**config.mk**
```make
export PLATFORM = ihp-sg13g2
export DESIGN_NAME = divider_34b
export DESIGN_NICKNAME = d
export VERILOG_FILES = /design/src/rtl/divider_pkg.sv /design/src/rtl/divider_34b_cu.sv /design/src/rtl/divider_34b.sv
export SDC_FILE = /design/constraint.sdc
export NUM_CORES = 1
export LEC_CHECK = 0
export BUFFER_PORTS_ARGS = -buffer_cell sg13g2_buf_4
export CAP_MARGIN = 25
export CELL_PAD_IN_SITES_DETAIL_PLACEMENT = 0
export CELL_PAD_IN_SITES_GLOBAL_PLACEMENT = 2
export CORE_ASPECT_RATIO = 1.25
export CORE_MARGIN = 35
export CORE_UTILIZATION = 38
export CTS_CLUSTER_DIAMETER = 40
export CTS_CLUSTER_SIZE = 6
export DETAILED_ROUTE_END_ITERATION = 16
export PLACE_DENSITY_LB_ADDON = 0.1
export SLEW_MARGIN = 20
export SYNTH_ARGS = -nofsm -noshare
export SYNTH_HDL_FRONTEND = slang
export SYNTH_SLANG_ARGS = --single-unit
```
**constraint.sdc**
```tcl
create_clock -name clk -period 2.65 [get_ports clk]
set_input_delay 0.3975 -clock clk [delete_from_list [all_inputs] [get_ports clk]]
set_output_delay 0.3975 -clock clk [all_outputs]
set_load 0.05 [all_outputs]
```
**src/rtl/divider_pkg.sv**
```systemverilog
// divider_pkg: shared width, state encoding and divide-by-zero quotient for divider_34b.
package divider_pkg;
   localparam int W = 34;
   localparam int CNT_W = $clog2(W);
   typedef enum logic [1:0] {IDLE = 2'b00, BUSY = 2'b01, DONE = 2'b10} state_t;
   localparam logic [W-1:0] DBZ_QUOT = '1;
endpackage

```
**src/rtl/divider_34b_cu.sv**
```systemverilog
// divider_34b_cu: FSM, iteration counter and handshake for the restoring divider.
module divider_34b_cu
   import divider_pkg::*;
(
   input  logic clk,
   input  logic rst,
   input  logic start,
   input  logic b_zero,
   output logic busy,
   output logic done,
   output logic load,
   output logic shift,
   output logic last
);
   state_t state;
   logic [CNT_W-1:0] cnt;
   assign load  = state == IDLE && start;
   assign shift = state == BUSY;
   assign last  = shift && cnt == CNT_W'(W - 1);
   always_ff @(posedge clk)
      if (rst) begin
         state <= IDLE;
         cnt   <= '0;
         busy  <= 1'b0;
         done  <= 1'b0;
      end else
         case (state)
            IDLE: if (start) begin
               state <= b_zero ? DONE : BUSY;
               cnt   <= '0;
               busy  <= 1'b1;
               done  <= b_zero;
            end
            BUSY: begin
               cnt <= cnt + 1'b1;
               if (last) begin
                  state <= DONE;
                  done  <= 1'b1;
               end
            end
            default: begin
               state <= IDLE;
               busy  <= 1'b0;
               done  <= 1'b0;
            end
         endcase
endmodule

```
**src/rtl/divider_34b.sv**
```systemverilog
// divider_34b: sequential 34-bit unsigned restoring divider, one quotient bit per clock.
// DIVIDER_34B_DBZ_EN adds the div_by_zero flag output.
module divider_34b
   import divider_pkg::*;
(
   input  logic         clk,
   input  logic         rst,
   input  logic         start,
   input  logic [W-1:0] a,
   input  logic [W-1:0] b,
   output logic         busy,
   output logic         done,
   output logic [W-1:0] q,
   output logic [W-1:0] r
`ifdef DIVIDER_34B_DBZ_EN
   ,output logic        div_by_zero
`endif
);
   logic load, shift, last, b_zero;
   logic [W:0] rem, rem_sh, diff, nrem;
   logic [W-1:0] qsh, dvs, nq;
   assign b_zero = b == '0;
   divider_34b_cu u_cu (
      .clk(clk), .rst(rst), .start(start), .b_zero(b_zero),
      .busy(busy), .done(done), .load(load), .shift(shift), .last(last)
   );
   // A borrow out of the W+1 bit subtraction means the divisor did not fit.
   assign rem_sh = {rem[W-1:0], qsh[W-1]};
   assign diff   = rem_sh - {1'b0, dvs};
   assign nrem   = diff[W] ? rem_sh : diff;
   assign nq     = {qsh[W-2:0], ~diff[W]};
   always_ff @(posedge clk)
      if (rst) begin
         rem <= '0;
         qsh <= '0;
         dvs <= '0;
         q   <= '0;
         r   <= '0;
      end else if (load) begin
         rem <= '0;
         qsh <= a;
         dvs <= b;
         if (b_zero) begin
            q <= DBZ_QUOT;
            r <= a;
         end
      end else if (shift) begin
         rem <= nrem;
         qsh <= nq;
         if (last) begin
            q <= nq;
            r <= nrem[W-1:0];
         end
      end
`ifdef DIVIDER_34B_DBZ_EN
   always_ff @(posedge clk)
      if (rst) div_by_zero <= 1'b0;
      else if (load) div_by_zero <= b_zero;
`endif
endmodule

```
* After elaboration in Yosys (flattened, before gate mapping)
Cells that the tools add are included.
Cells by class: muxes and demuxes 22, div/mod/pow operators 0, multipliers 0, bitwise operators 2, $add $sub $neg 2, equal/unequal tests 5, reduce and logical (&&, ||, !) cells 12, shifts and indexed selects 0, $lt $le $gt $ge 0
Operator list (count):
- $mux 34 | 11
- $sub 35x34->35 | 1
- $logic_not 34->1 | 1
- $pmux 6 s2 | 1
- $add 6x1->6 const B | 1
- $eq 6x6->1 const B | 1
- $mux 2 | 3
- $mux 6 | 1
- $reduce_and 2->1 | 3
- $reduce_bool 2->1 | 3
- $ne 2x2->1 const B | 2
- $pmux 1 s2 | 2
- $pmux 2 s2 | 1
- $mux 1 | 3
- $reduce_and 3->1 | 1
- $eq 2x1->1 const B | 1
- $logic_and 1x1->1 | 2
- $logic_not 2->1 | 1
- $ne 2x1->1 const B | 1
- $not 1->1 | 2
- $reduce_or 2->1 | 1
Word-level totals: memory bits (read-only) 0, output and inout port bits 70, memory bits (writable) 0, memories 0, flip-flop bits (word level) 180, logic and storage cells 52, bits in latches 0

* Depth between registers and ports, before layout
Gate-level depths: netlist of the first run.
depth in word-level cells 5, gate-level depth with buffers 17, depth with buffers taken out 12

* Modules after synthesis
From an unflattened synthesis of the first run, not the netlist that was laid out.
Unflattened totals: cell total of the unflattened synthesis 1317, area total of the unflattened synthesis 19343.1 µm²
Modules (own cells, without submodules):
- divider_34b | instances 1, sequential area each 8328.1 µm², area each 18314.4 µm², cells an instance 1248
- divider_34b_cu | instances 1, sequential area each 440.9 µm², area each 1028.7 µm², cells an instance 69

* Least setup slack after synthesis of the first run
OpenSTA, ideal clock, no wires.
path kind flip-flop to flip-flop, start point register dvs[1], end point register r[24], setup time 130 ps, path slack 434 ps, stages on the path, launching flop included 17, buffers on the path 4, clock period less this slack 2216 ps, arrival time 2086 ps, path through dfrbpq_1 -> nand2b_2 -> a221oi_1 -> o21ai_1 -> a21o_2 -> a221oi_1 -> buf_4 -> nor4_2 -> or4_1 -> a221oi_1 -> buf_2 -> and2_2 -> buf_8 -> buf_16 -> nor2_2 -> xnor2_1 -> o21ai_1
Between the ends: word-level cells in the longest chain between the ends 5
Ends and longest elaborated chain:
- start: declaration | line divider_34b.sv:21 | logic [W-1:0] qsh, dvs, nq;
- start signal: assignment | line divider_34b.sv:36 | dvs <= '0;
- start signal: assignment | line divider_34b.sv:42 | dvs <= b;
- $sub 35x34->35 | line divider_34b.sv:29 | assign diff = rem_sh - {1'b0, dvs};
- $mux 34 | line divider_34b.sv:30 | assign nrem = diff[W] ? rem_sh : diff;
- $mux 34 | line divider_34b.sv:50 | if (last) begin
- $mux 34 | line divider_34b.sv:47 | end else if (shift) begin
- $mux 34 | line divider_34b.sv:39 | end else if (load) begin
- end signal: assignment | line divider_34b.sv:52 | r <= nrem[W-1:0];
- end: declaration | line divider_34b.sv:14 | output logic [W-1:0] r
No other way between the ends. The select of a mux whose other input is x is not followed. A chain may end at the register's enable or synchronous reset.

* Worst setup path after layout of the first run
start point register rem[9], end point register r[29]
Between the ends: word-level cells in the longest chain between the ends 5
Ends and longest elaborated chain:
- start: declaration | line divider_34b.sv:20 | logic [W:0] rem, rem_sh, diff, nrem;
- start signal: assignment | line divider_34b.sv:48 | rem <= nrem;
- $sub 35x34->35 | line divider_34b.sv:29
- $mux 34 | line divider_34b.sv:30
- $mux 34 | line divider_34b.sv:50
- $mux 34 | line divider_34b.sv:47
- $mux 34 | line divider_34b.sv:39
No other way between the ends. The select of a mux whose other input is x is not followed.

==> results of run 1 <==
==> per-stage QoR <==
stage	cells	utilization [%]
after global routing	1709	49.2
after detailed placement	1646	46.0
after floorplan	1465	-
after global placement	1646	46.0
after CTS	1708	49.2
final	1709	49.2
==> report_power, final <==
part           total (uW)  internal (uW)  switching, uW
clock network        2710           1810            906
logic                1320            562            758
registers            3860           3790           74.1
total                7900           6160           1740
==> flip-flops by register name, indices dropped and copies added (netlist names) <==
register / cells
rem: 34
u_cu.cnt: 6
qsh: 34
r: 34
u_cu.done: 1
dvs: 34
q: 34
u_cu.state: 1
u_cu.busy: 1
==> final cells by class <==
class	count	area (um2)	share of cell area, %
multi-input combinational	920	8910	36.7
sequential	179	8770	36.1
timing repair buffer	300	3350	13.8
clock buffer	49	1500	6.20
tie	179	1300	5.35
inverter	69	376	1.55
clock inverter	13	70.8	0.291
==> Yosys cell counts (3+ instances only) <==
cell type  instances
and4_1             4
and3_1            10
buf_2              7
nand3_1           47
nor4_1            24
nand2_1          171
mux2_1             3
inv_1             69
buf_8              3
xor2_1            15
nor2_1            41
xnor2_1           50
buf_1             96
a21o_1            36
nand4_1            8
o21ai_1          130
or2_1             10
a221oi_1          15
nor3_1            21
a22oi_1           45
or3_1              5
buf_4              8
buf_16             3
nand2b_1          31
nor2_2            22
dfrbpq_1         179
a21oi_1          172
or4_1              4
nor2b_1           38
and2_1             5
nand3b_1           4
==> routing by layer <==
layer | vias up | GRT usage, %
Metal1 | 5200 | -
Metal2 | 4387 | 16.5
Metal3 | 97 | 11.8
Metal4 | 0 | 0
Metal5 | - | 0
==> worst register-to-register path, stage delays in order (launching register included) <==
cell,delay [ps]
dfrbpq_1,230
nand2b_1,130
nor2b_1,200
and4_2,240
nand3_1,80
a221oi_1,90
buf_2,180
nor4_2,80
buf_1,80
nor4_1,210
a221oi_1,120
buf_4,110
and2_2,110
buf_4,120
buf_8,90
nor4_1,110
mux2_1,130
nand2b_1,70
==> what timing repair did <==
action                                  CTS  global route
endpoints found under the setup margin    0            22
gates resized for setup                   0             1
setup buffers                             0             1
==> worst max-delay path by stage <==
stage / from / to / slack, ps / cells after the start
floorplan: dvs[1] / r[24] / 430 / 16
global placement: b[33] / r[0] / 190 / 14
detailed placement: dvs[0] / r[29] / 190 / 17
CTS: dvs[0] / r[21] / 180 / 17
global route: dvs[0] / r[7] / 2 / 18
finish: rem[9] / r[29] / 170 / 17
==> layout by cell type, fill, tap and decap left out, drive strengths merged, types with 6 or more instances in the layout <==
cell	instances
buf	349
dfrbpq	179
tiehi	179
a21oi	173
nand2	171
o21ai	130
inv	82
nor2	63
xnor2	50
nand3	47
a22oi	45
nor2b	39
a21o	37
nand2b	32
nor4	25
nor3	22
a221oi	15
xor2	15
or2	11
and3	10
nand4	8
and2	6
==> cell families (layout without fill, tap and decap cells) <==
kind of cell / after synthesis / after routing / share of synthesized area (%)
DFF: 179 / 179 / 45.8
other: 1 / 179 / 0.0379
xor gates and xnor gates: 65 / 65 / 4.93
buffers and inverters: 187 / 431 / 7.70
and+or+nand+nor: 452 / 452 / 20.7
AOI/OAI and AO/OA: 400 / 400 / 20.5
muxes: 3 / 3 / 0.284
==> impl_results.md, run 1 <==
* TAP cells at 0
* CP required at 2910 ps
* Metal4 WL at 562 um
* Hold_buf cts at 0
* Final Worst Setup Slack at 170 ps
* CTS H-Tree Depth at 5
* FF-to-FF End: r[29]
* Critical path buffers and inverters at 5
* Crit. End Element: flip-flop
* Hold crit path type: input port to flip-flop
* Vias in the first global route at 10019
* Total grt overflow at 0
* Fin. Hold Viols at 0
* Final Cell Area at 24300 um2
* CTS Buf Count at 49
* Pre-CTS setup slack at 190 ps
* Core area at 49300 um2
* Vias/cell at 5.67
* Least-Margin Pin Slew at 382 ps
* TritonRoute pass-1 iters at 4
* Yosys warning total at 1
* Distinct cells, synth at 42
* Final setup fails at 0
* DRC violations left at 0
* Failing checks: max-fanout violations
* Crit-path leading delay family: simple AND/OR/NAND/NOR gates
* Sink Count at 179
* Number of placed I/O pins at 141
* PD cells at 325 nW/um2
* Fin crit share at 93.6%
* Area Growth Syn to Fin at 26.8%
* Ys flop type: dfrbpq_1
* Routed WL at 46300 um
* Reg2reg path depth at 17
* Largest net degree at the start of global routing at 17
* Top cell type's share of synthesized area at 45.8%
* Area after DPL at 22700 um2
* Yosys reg bits at 179
* Row count at 65
* Worst path arrival time at 2740 ps
* Clock Skews at 6.73 ps
* Critical path class: flip-flop to flip-flop
* Synthesized instance count at 1287
* Critical Path, Cell by Cell: nand2b_1 > nor2b_1 > and4_2 > nand3_1 > a221oi_1 > buf_2 > nor4_2 > buf_1 > nor4_1 > a221oi_1 > buf_4 > and2_2 > buf_4 > buf_8 > nor4_1 > mux2_1 > nand2b_1
* Vias at 9684
* Die ar. at 86900 um2
* Wire length per cell at 27.1 um
* Max-cap violations at 0
* Final hold slack at 194 ps
* Antenna violations before repair at 0
* Fin crit period at 2480 ps
* Slew headroom at 84.8%
* CP startpoint kind: flip-flop
* RSZ-0062 raised after global routing: no
* Max Slew Vio Count at 0
* Synth area leader: dfrbpq_1
* GP Congestion at 0.526
* CP peak stage delay at 240 ps
* Post-Syn Area at 19100 um2
* Drt first-iter violations at 423
* First-pass GRT wire length at 70000 um
* Average size of a mapped cell at 14.9 um2
* Detailed placer's ending HPWL at 38500 um
* Total GRT Usage at 6.98%
* Metal2 wire length at 24300 um
* ANT cells at 0
* Max Clk Rate at 0.403 GHz
* Antenna Nets Post-Route at 0
* Nets at 1769
* Reg-to-reg setup timing slack at 170 ps
* Area contributors post-synth: dfrbpq_1 46%, a21oi_1 8.2%, nand2_1 6.5%, o21ai_1 6.2%, xnor2_1 3.8%
* Worst hold path stage count at 3
* Clock root buffer: buf_8
* WL Metal3 at 21500 um
* Port bufs at 140
* Hold path startpoint: b[7]
* CTS tree: built
* Clock latency on the worst-skew pair at 380 ps
* Fillcell total at 3023
* Fraction of layout cells with a size suffix above 1 at 14.1%
* Die W at 271 um
* Pins over their fanout limit at 1
* Crit path max-delay cell type: and4_2
* Final TNS setup at 0 ps
* Status: finished, violations left
* Final Power at 7900 uW
* Lkg Pwr at 1.67 uW
* Die Height at 321 um
* Hold endpoint: dvs[7]
* Clk slew on worst S/H paths at 30 ps
* Crit path max fanout at 8
* DR top layer: Metal4
* Worst VDD drop at 8.60 mV
* Clk buf depth at 3
* Critical R2R Launch: rem[9]
* Starting density of the core at 38.8%
* Seq/Total Area, Yosys at 45.8%
Note: power is estimated with default switching activity, not from simulation.
==> run 2, diff against run 1 <==
PLACE_DENSITY = 0.88   (was default)
PLACE_DENSITY_LB_ADDON = default   (was 0.1)
SLEW_MARGIN = default   (was 20)
==> run 2 against run 1 <==
The flow still finishes with violations (max-fanout violations); critical endpoint is now rem[23]; via count is 1.3% lower; non-clock buffer count is 29 lower; fmax is 0.27% higher; clock skew hardly changed; die area stayed put; setup slack better by 6.6 ps; largest power group unchanged.
==> impl_results.md, run 2 (synthesized netlist as in run 1, its figures left out) <==
* Final Power at 7820 uW
* CTS H-Tree Depth at 5
* Area Growth Syn to Fin at 25.7%
* Die ar. at 86900 um2
* PD cells at 325 nW/um2
* Number of placed I/O pins at 141
* Clock Skews at 6.95 ps
* DRC violations left at 0
* Final setup fails at 0
* Hold_buf cts at 0
* Register Area at 8770 um2
* First-pass GRT wire length at 67900 um
* Fin util at 48.8%
* TAP cells at 0
* Largest net degree at the start of global routing at 17
* Wire length per cell at 26.8 um
* Fraction of layout cells with a size suffix above 1 at 14.5%
* CP required at 2870 ps
* Fillcell total at 2993
* Critical Path, Cell by Cell: nand2b_2 > a221oi_1 > buf_2 > o21ai_1 > a21o_2 > a221oi_1 > buf_2 > nor4_2 > or4_1 > a221oi_1 > buf_1 > nand2_1 > buf_1 > a21oi_1 > o21ai_1 > a21oi_1
* Max Clk Rate at 0.404 GHz
* TritonRoute pass-1 iters at 4
* Drt first-iter violations at 467
* Fin crit period at 2470 ps
* CP startpoint kind: flip-flop
* Hold crit path type: input port to flip-flop
* Detailed placer's ending HPWL at 37500 um
* CTS Buf Count at 49
* Fin. Hold Viols at 0
* CP dominant cell by count: a221oi_1
* Failing checks: max-fanout violations
* Lkg Pwr at 1.69 uW
* Fin crit share at 93.3%
* Sink Count at 179
* Antenna violations before repair at 0
* Vias at 9555
* Die W at 271 um
* Die Height at 321 um
* Least-Margin Pin Slew at 385 ps
* Antenna Nets Post-Route at 0
* Total GRT Usage at 6.76%
* Vias in the first global route at 9806
* Status: finished, violations left
* Max Slew Vio Count at 0
* Row count at 65
* Post-Place Cells at 1617
* Multi-input combinational cell area at 8910 um2
* Core area at 49300 um2
* Vias/cell at 5.69
* Crit. End Element: flip-flop
* Pins over their fanout limit at 1
* Clock latency on the worst-skew pair at 370 ps
* Max-cap violations at 0
* Routed WL at 45000 um
* Clk slew on worst S/H paths at 30 ps
* Crit-path leading delay family: compound AO/OA/AOI/OAI gates
* Worst path arrival time at 2690 ps
* CTS tree: built
* Non-Filler Instances at 1680
* Clk buf depth at 3
* Crit path max-delay cell type: or4_1
* Clock root buffer: buf_8
* Starting density of the core at 38.8%
* Slew headroom at 84.6%
* Total grt overflow at 0
* Worst VDD drop at 6.55 mV
* Critical path class: flip-flop to flip-flop
* Critical path buffers and inverters at 4
* ANT cells at 0
* Port bufs at 140
* Most frequent cells in the layout: 179 x dfrbpq_1, 179 x tiehi, 172 x a21oi_1
* CP peak stage delay at 210 ps
* Crit path max fanout at 8
* GP Congestion at 0.526
* Nets at 1740
-- run 2: final timing paths --
| path | depth (start not counted) | endpoint | startpoint | slack, ps |
|---|---|---|---|---|
| min | 3 | dvs[14] | b[14] | 200 |
| max reg2reg | 16 | rem[23] | dvs[1] | 180 |
| min reg2reg | 2 | q[7] | q[7] | 290 |
| max | 16 | rem[23] | dvs[1] | 180 |
-- run 2: metrics by stage --
step / hold WS, ps / instance area [um2] / TNS, ps / worst slack (ps)
detailed placement: 282 / 22500 / 0 / 143
global placement: 279 / 22500 / 0 / 218
global route: 157 / 24100 / -1.66 / -1.42
finish: 196 / 24100 / 0 / 176
floorplan: 285 / 20400 / 0 / 434
CTS: 167 / 24000 / 0 / 125
-- run 2: power breakdown --
| group | switching (uW) | total, uW | internal (uW) |
|---|---|---|---|
| Combinational | 732 | 1250 | 520 |
| Clock | 891 | 2700 | 1810 |
| Sequential | 78.1 | 3870 | 3790 |
| Total | 1700 | 7820 | 6120 |
-- run 2: final cells by class --
type / instances / share of cell area [%]
Clock buffer: 49 / 6.25
Clock inverter: 13 / 0.294
Inverter: 69 / 1.56
Multi-Input combinational cell: 920 / 37.0
Sequential cell: 179 / 36.4
Tie cell: 179 / 5.40
Timing Repair Buffer: 271 / 13.0
-- run 2: per-layer routing --
| layer | up-vias | track usage [%] | wire length, um |
|---|---|---|---|
| Metal5 | - | 0 | 19 |
| Metal4 | 2 | 0.0831 | 1170 |
| Metal3 | 184 | 11.2 | 20400 |
| Metal2 | 4229 | 16.3 | 23400 |
| Metal1 | 5140 | - | - |
-- run 2: what timing repair did --
item,CTS,global route
setup buffers,0,1
endpoints found under the setup margin,0,25
endpoints found under the hold margin,0,0
resized for setup,0,3
-- run 2: worst reg2reg max path: stages, from the launching register on --
cell,delay (ps)
dfrbpq_1,200
nand2b_2,120
a221oi_1,150
buf_2,130
o21ai_1,120
a21o_2,180
a221oi_1,130
buf_2,180
nor4_2,80
or4_1,210
a221oi_1,180
buf_1,150
nand2_1,80
buf_1,80
a21oi_1,100
o21ai_1,90
a21oi_1,150
==> run 3, diff against run 2 <==
PLACE_DENSITY = 0.81   (was 0.88)
==> run 3 against run 2 <==
The flow still finishes with violations (max-fanout violations); wire length grew 1.1%; hold slack worse by 3.1 ps; sequential cell count stayed put; setup slack got worse by 35 ps; clock power about the same; final area down 0.17%; total power barely moved; first-iteration DRC count fell by 18%; utilization fell by 0.081 points; die area unchanged; combinational power hardly changed; sequential power about the same; critical endpoint is now r[33]; largest cell class unchanged; highest routed layer is now Metal4.
==> impl_results.md, run 3 (synthesized netlist as in run 1, its figures left out) <==
* TAP cells at 0
* Slew headroom at 83.9%
* Pins over their fanout limit at 1
* Sink Count at 179
* Failing checks: max-fanout violations
* DRC violations left at 0
* Crit. End Element: flip-flop
* Vias/cell at 5.64
* Lkg Pwr at 1.69 uW
* Final Worst Setup Slack at 142 ps
* Die ar. at 86900 um2
* Worst VDD drop at 27.3 mV
* GP Congestion at 0.527
* Starting density of the core at 38.8%
* Fin. Hold Viols at 0
* CP required at 2900 ps
* Max-cap violations at 0
* Clk buf depth at 3
* Post-Place Cells at 1613
* Fin crit share at 94.6%
* Gr busiest metal: Metal2
* Antenna violations before repair at 0
* Total GRT Usage at 6.80%
* CP startpoint kind: flip-flop
* Fin util at 48.7%
* Most frequent cells in the layout: 179 x dfrbpq_1, 179 x tiehi, 172 x a21oi_1
* Antenna Nets Post-Route at 0
* Largest net degree at the start of global routing at 17
* Non-Filler Instances at 1677
* Fin crit period at 2510 ps
* Clk slew on worst S/H paths at 30 ps
* CTS tree: built
* CTS Buf Count at 49
* Switching share of power at 21.8%
* Wire length per cell at 27.1 um
* RSZ-0062 raised after global routing: no
* Max Slew Vio Count at 0
* Total grt overflow at 0
* NetSw at 1700 uW
* First-pass GRT wire length at 68200 um
* Clock latency on the worst-skew pair at 380 ps
* Max Clk Rate at 0.399 GHz
* Final Power at 7810 uW
* ANT cells at 0
* Hold crit path type: input port to flip-flop
* Metal4 track demand over resource at 0.171%
* CTS H-Tree Depth at 5
* Area Growth Syn to Fin at 25.4%
* PD cells at 325 nW/um2
* Metal2 GRT Util at 15.9%
* Least-Margin Pin Slew at 404 ps
* Die Height at 321 um
* Clock root buffer: buf_8
* Final TNS setup at 0 ps
* Port bufs at 140
* Clock Skews at 7.27 ps
* Combinational power share at 15.8%
* Vias in the first global route at 9890
* P_int at 6110 uW
* Crit path max fanout at 8
* Worst path arrival time at 2760 ps
* Routed WL at 45500 um
* Row count at 65
* Status: finished, violations left
* Grt Metal3 use at 11.5%
* Number of placed I/O pins at 141
* Core area at 49300 um2
* Sequential power share at 49.5%
* Die W at 271 um
* Vias at 9463
* Drt first-iter violations at 382
* Nets at 1737
* Clk pwr share at 34.7%
* Pre-CTS setup slack at 95.2 ps
* Critical path class: flip-flop to flip-flop
* Fraction of layout cells with a size suffix above 1 at 14.3%
* TritonRoute pass-1 iters at 4
* Detailed placer's ending HPWL at 37700 um
* Final setup fails at 0
## run 3: worst paths after layout
| kind | startpoint | endpoint | slack, ps | cells past startpoint |
|---|---|---|---|---|
| max reg2reg | dvs[1] | r[33] | 140 | 16 |
| max | dvs[1] | r[33] | 140 | 16 |
| min reg2reg | q[7] | q[7] | 290 | 2 |
| min | b[12] | dvs[12] | 190 | 3 |
## run 3: worst max-delay path, cell delays in order (launching register included)
cell      delay (ps)
dfrbpq_1         200
nand2b_2         120
a221oi_1         140
buf_2            130
o21ai_1          120
a21o_2           170
a221oi_1         140
buf_4            170
nor4_2            60
or4_1            220
a221oi_1         200
and2_2           250
buf_8            130
buf_1            110
nor3_1            50
a21oi_1          100
a21oi_1           70
## run 3: metrics by stage
stage,hold WS [ps],area (um2)
2_1_floorplan,285,20400
3_3_place_gp,280,22400
3_5_place_dp,281,22400
4_1_cts,162,24000
5_1_grt,155,24000
6_report,193,24000
## run 3: power by group through the flow
stage / registers [uW] / clock network (uW) / logic, uW
floorplan: 3850 / 0 / 1010
global placement: 3900 / 0 / 1210
detailed placement: 3900 / 0 / 1220
CTS: 3870 / 2750 / 1230
global route: 3880 / 2880 / 1370
finish: 3870 / 2710 / 1240
## run 3: layer usage
metal	vias to the layer above	wire length (um)
Metal4	0	1020
Metal1	5138	-
Metal2	4216	23300
Metal3	109	21200
Metal5	-	0
## run 3: final cells by class
type	count	area [um2]
Clock buffer	49	1500
Tie cell	179	1300
Inverter	69	376
Multi-Input combinational cell	920	8940
Timing Repair Buffer	268	3060
Clock inverter	13	70.8
Sequential cell	179	8770
Fill cell	3009	25300
## run 3: what timing repair did
item	CTS	global route
setup buffers	0	2
hold buffers	0	0
setup endpoints to repair	0	49
gates resized for setup	0	6
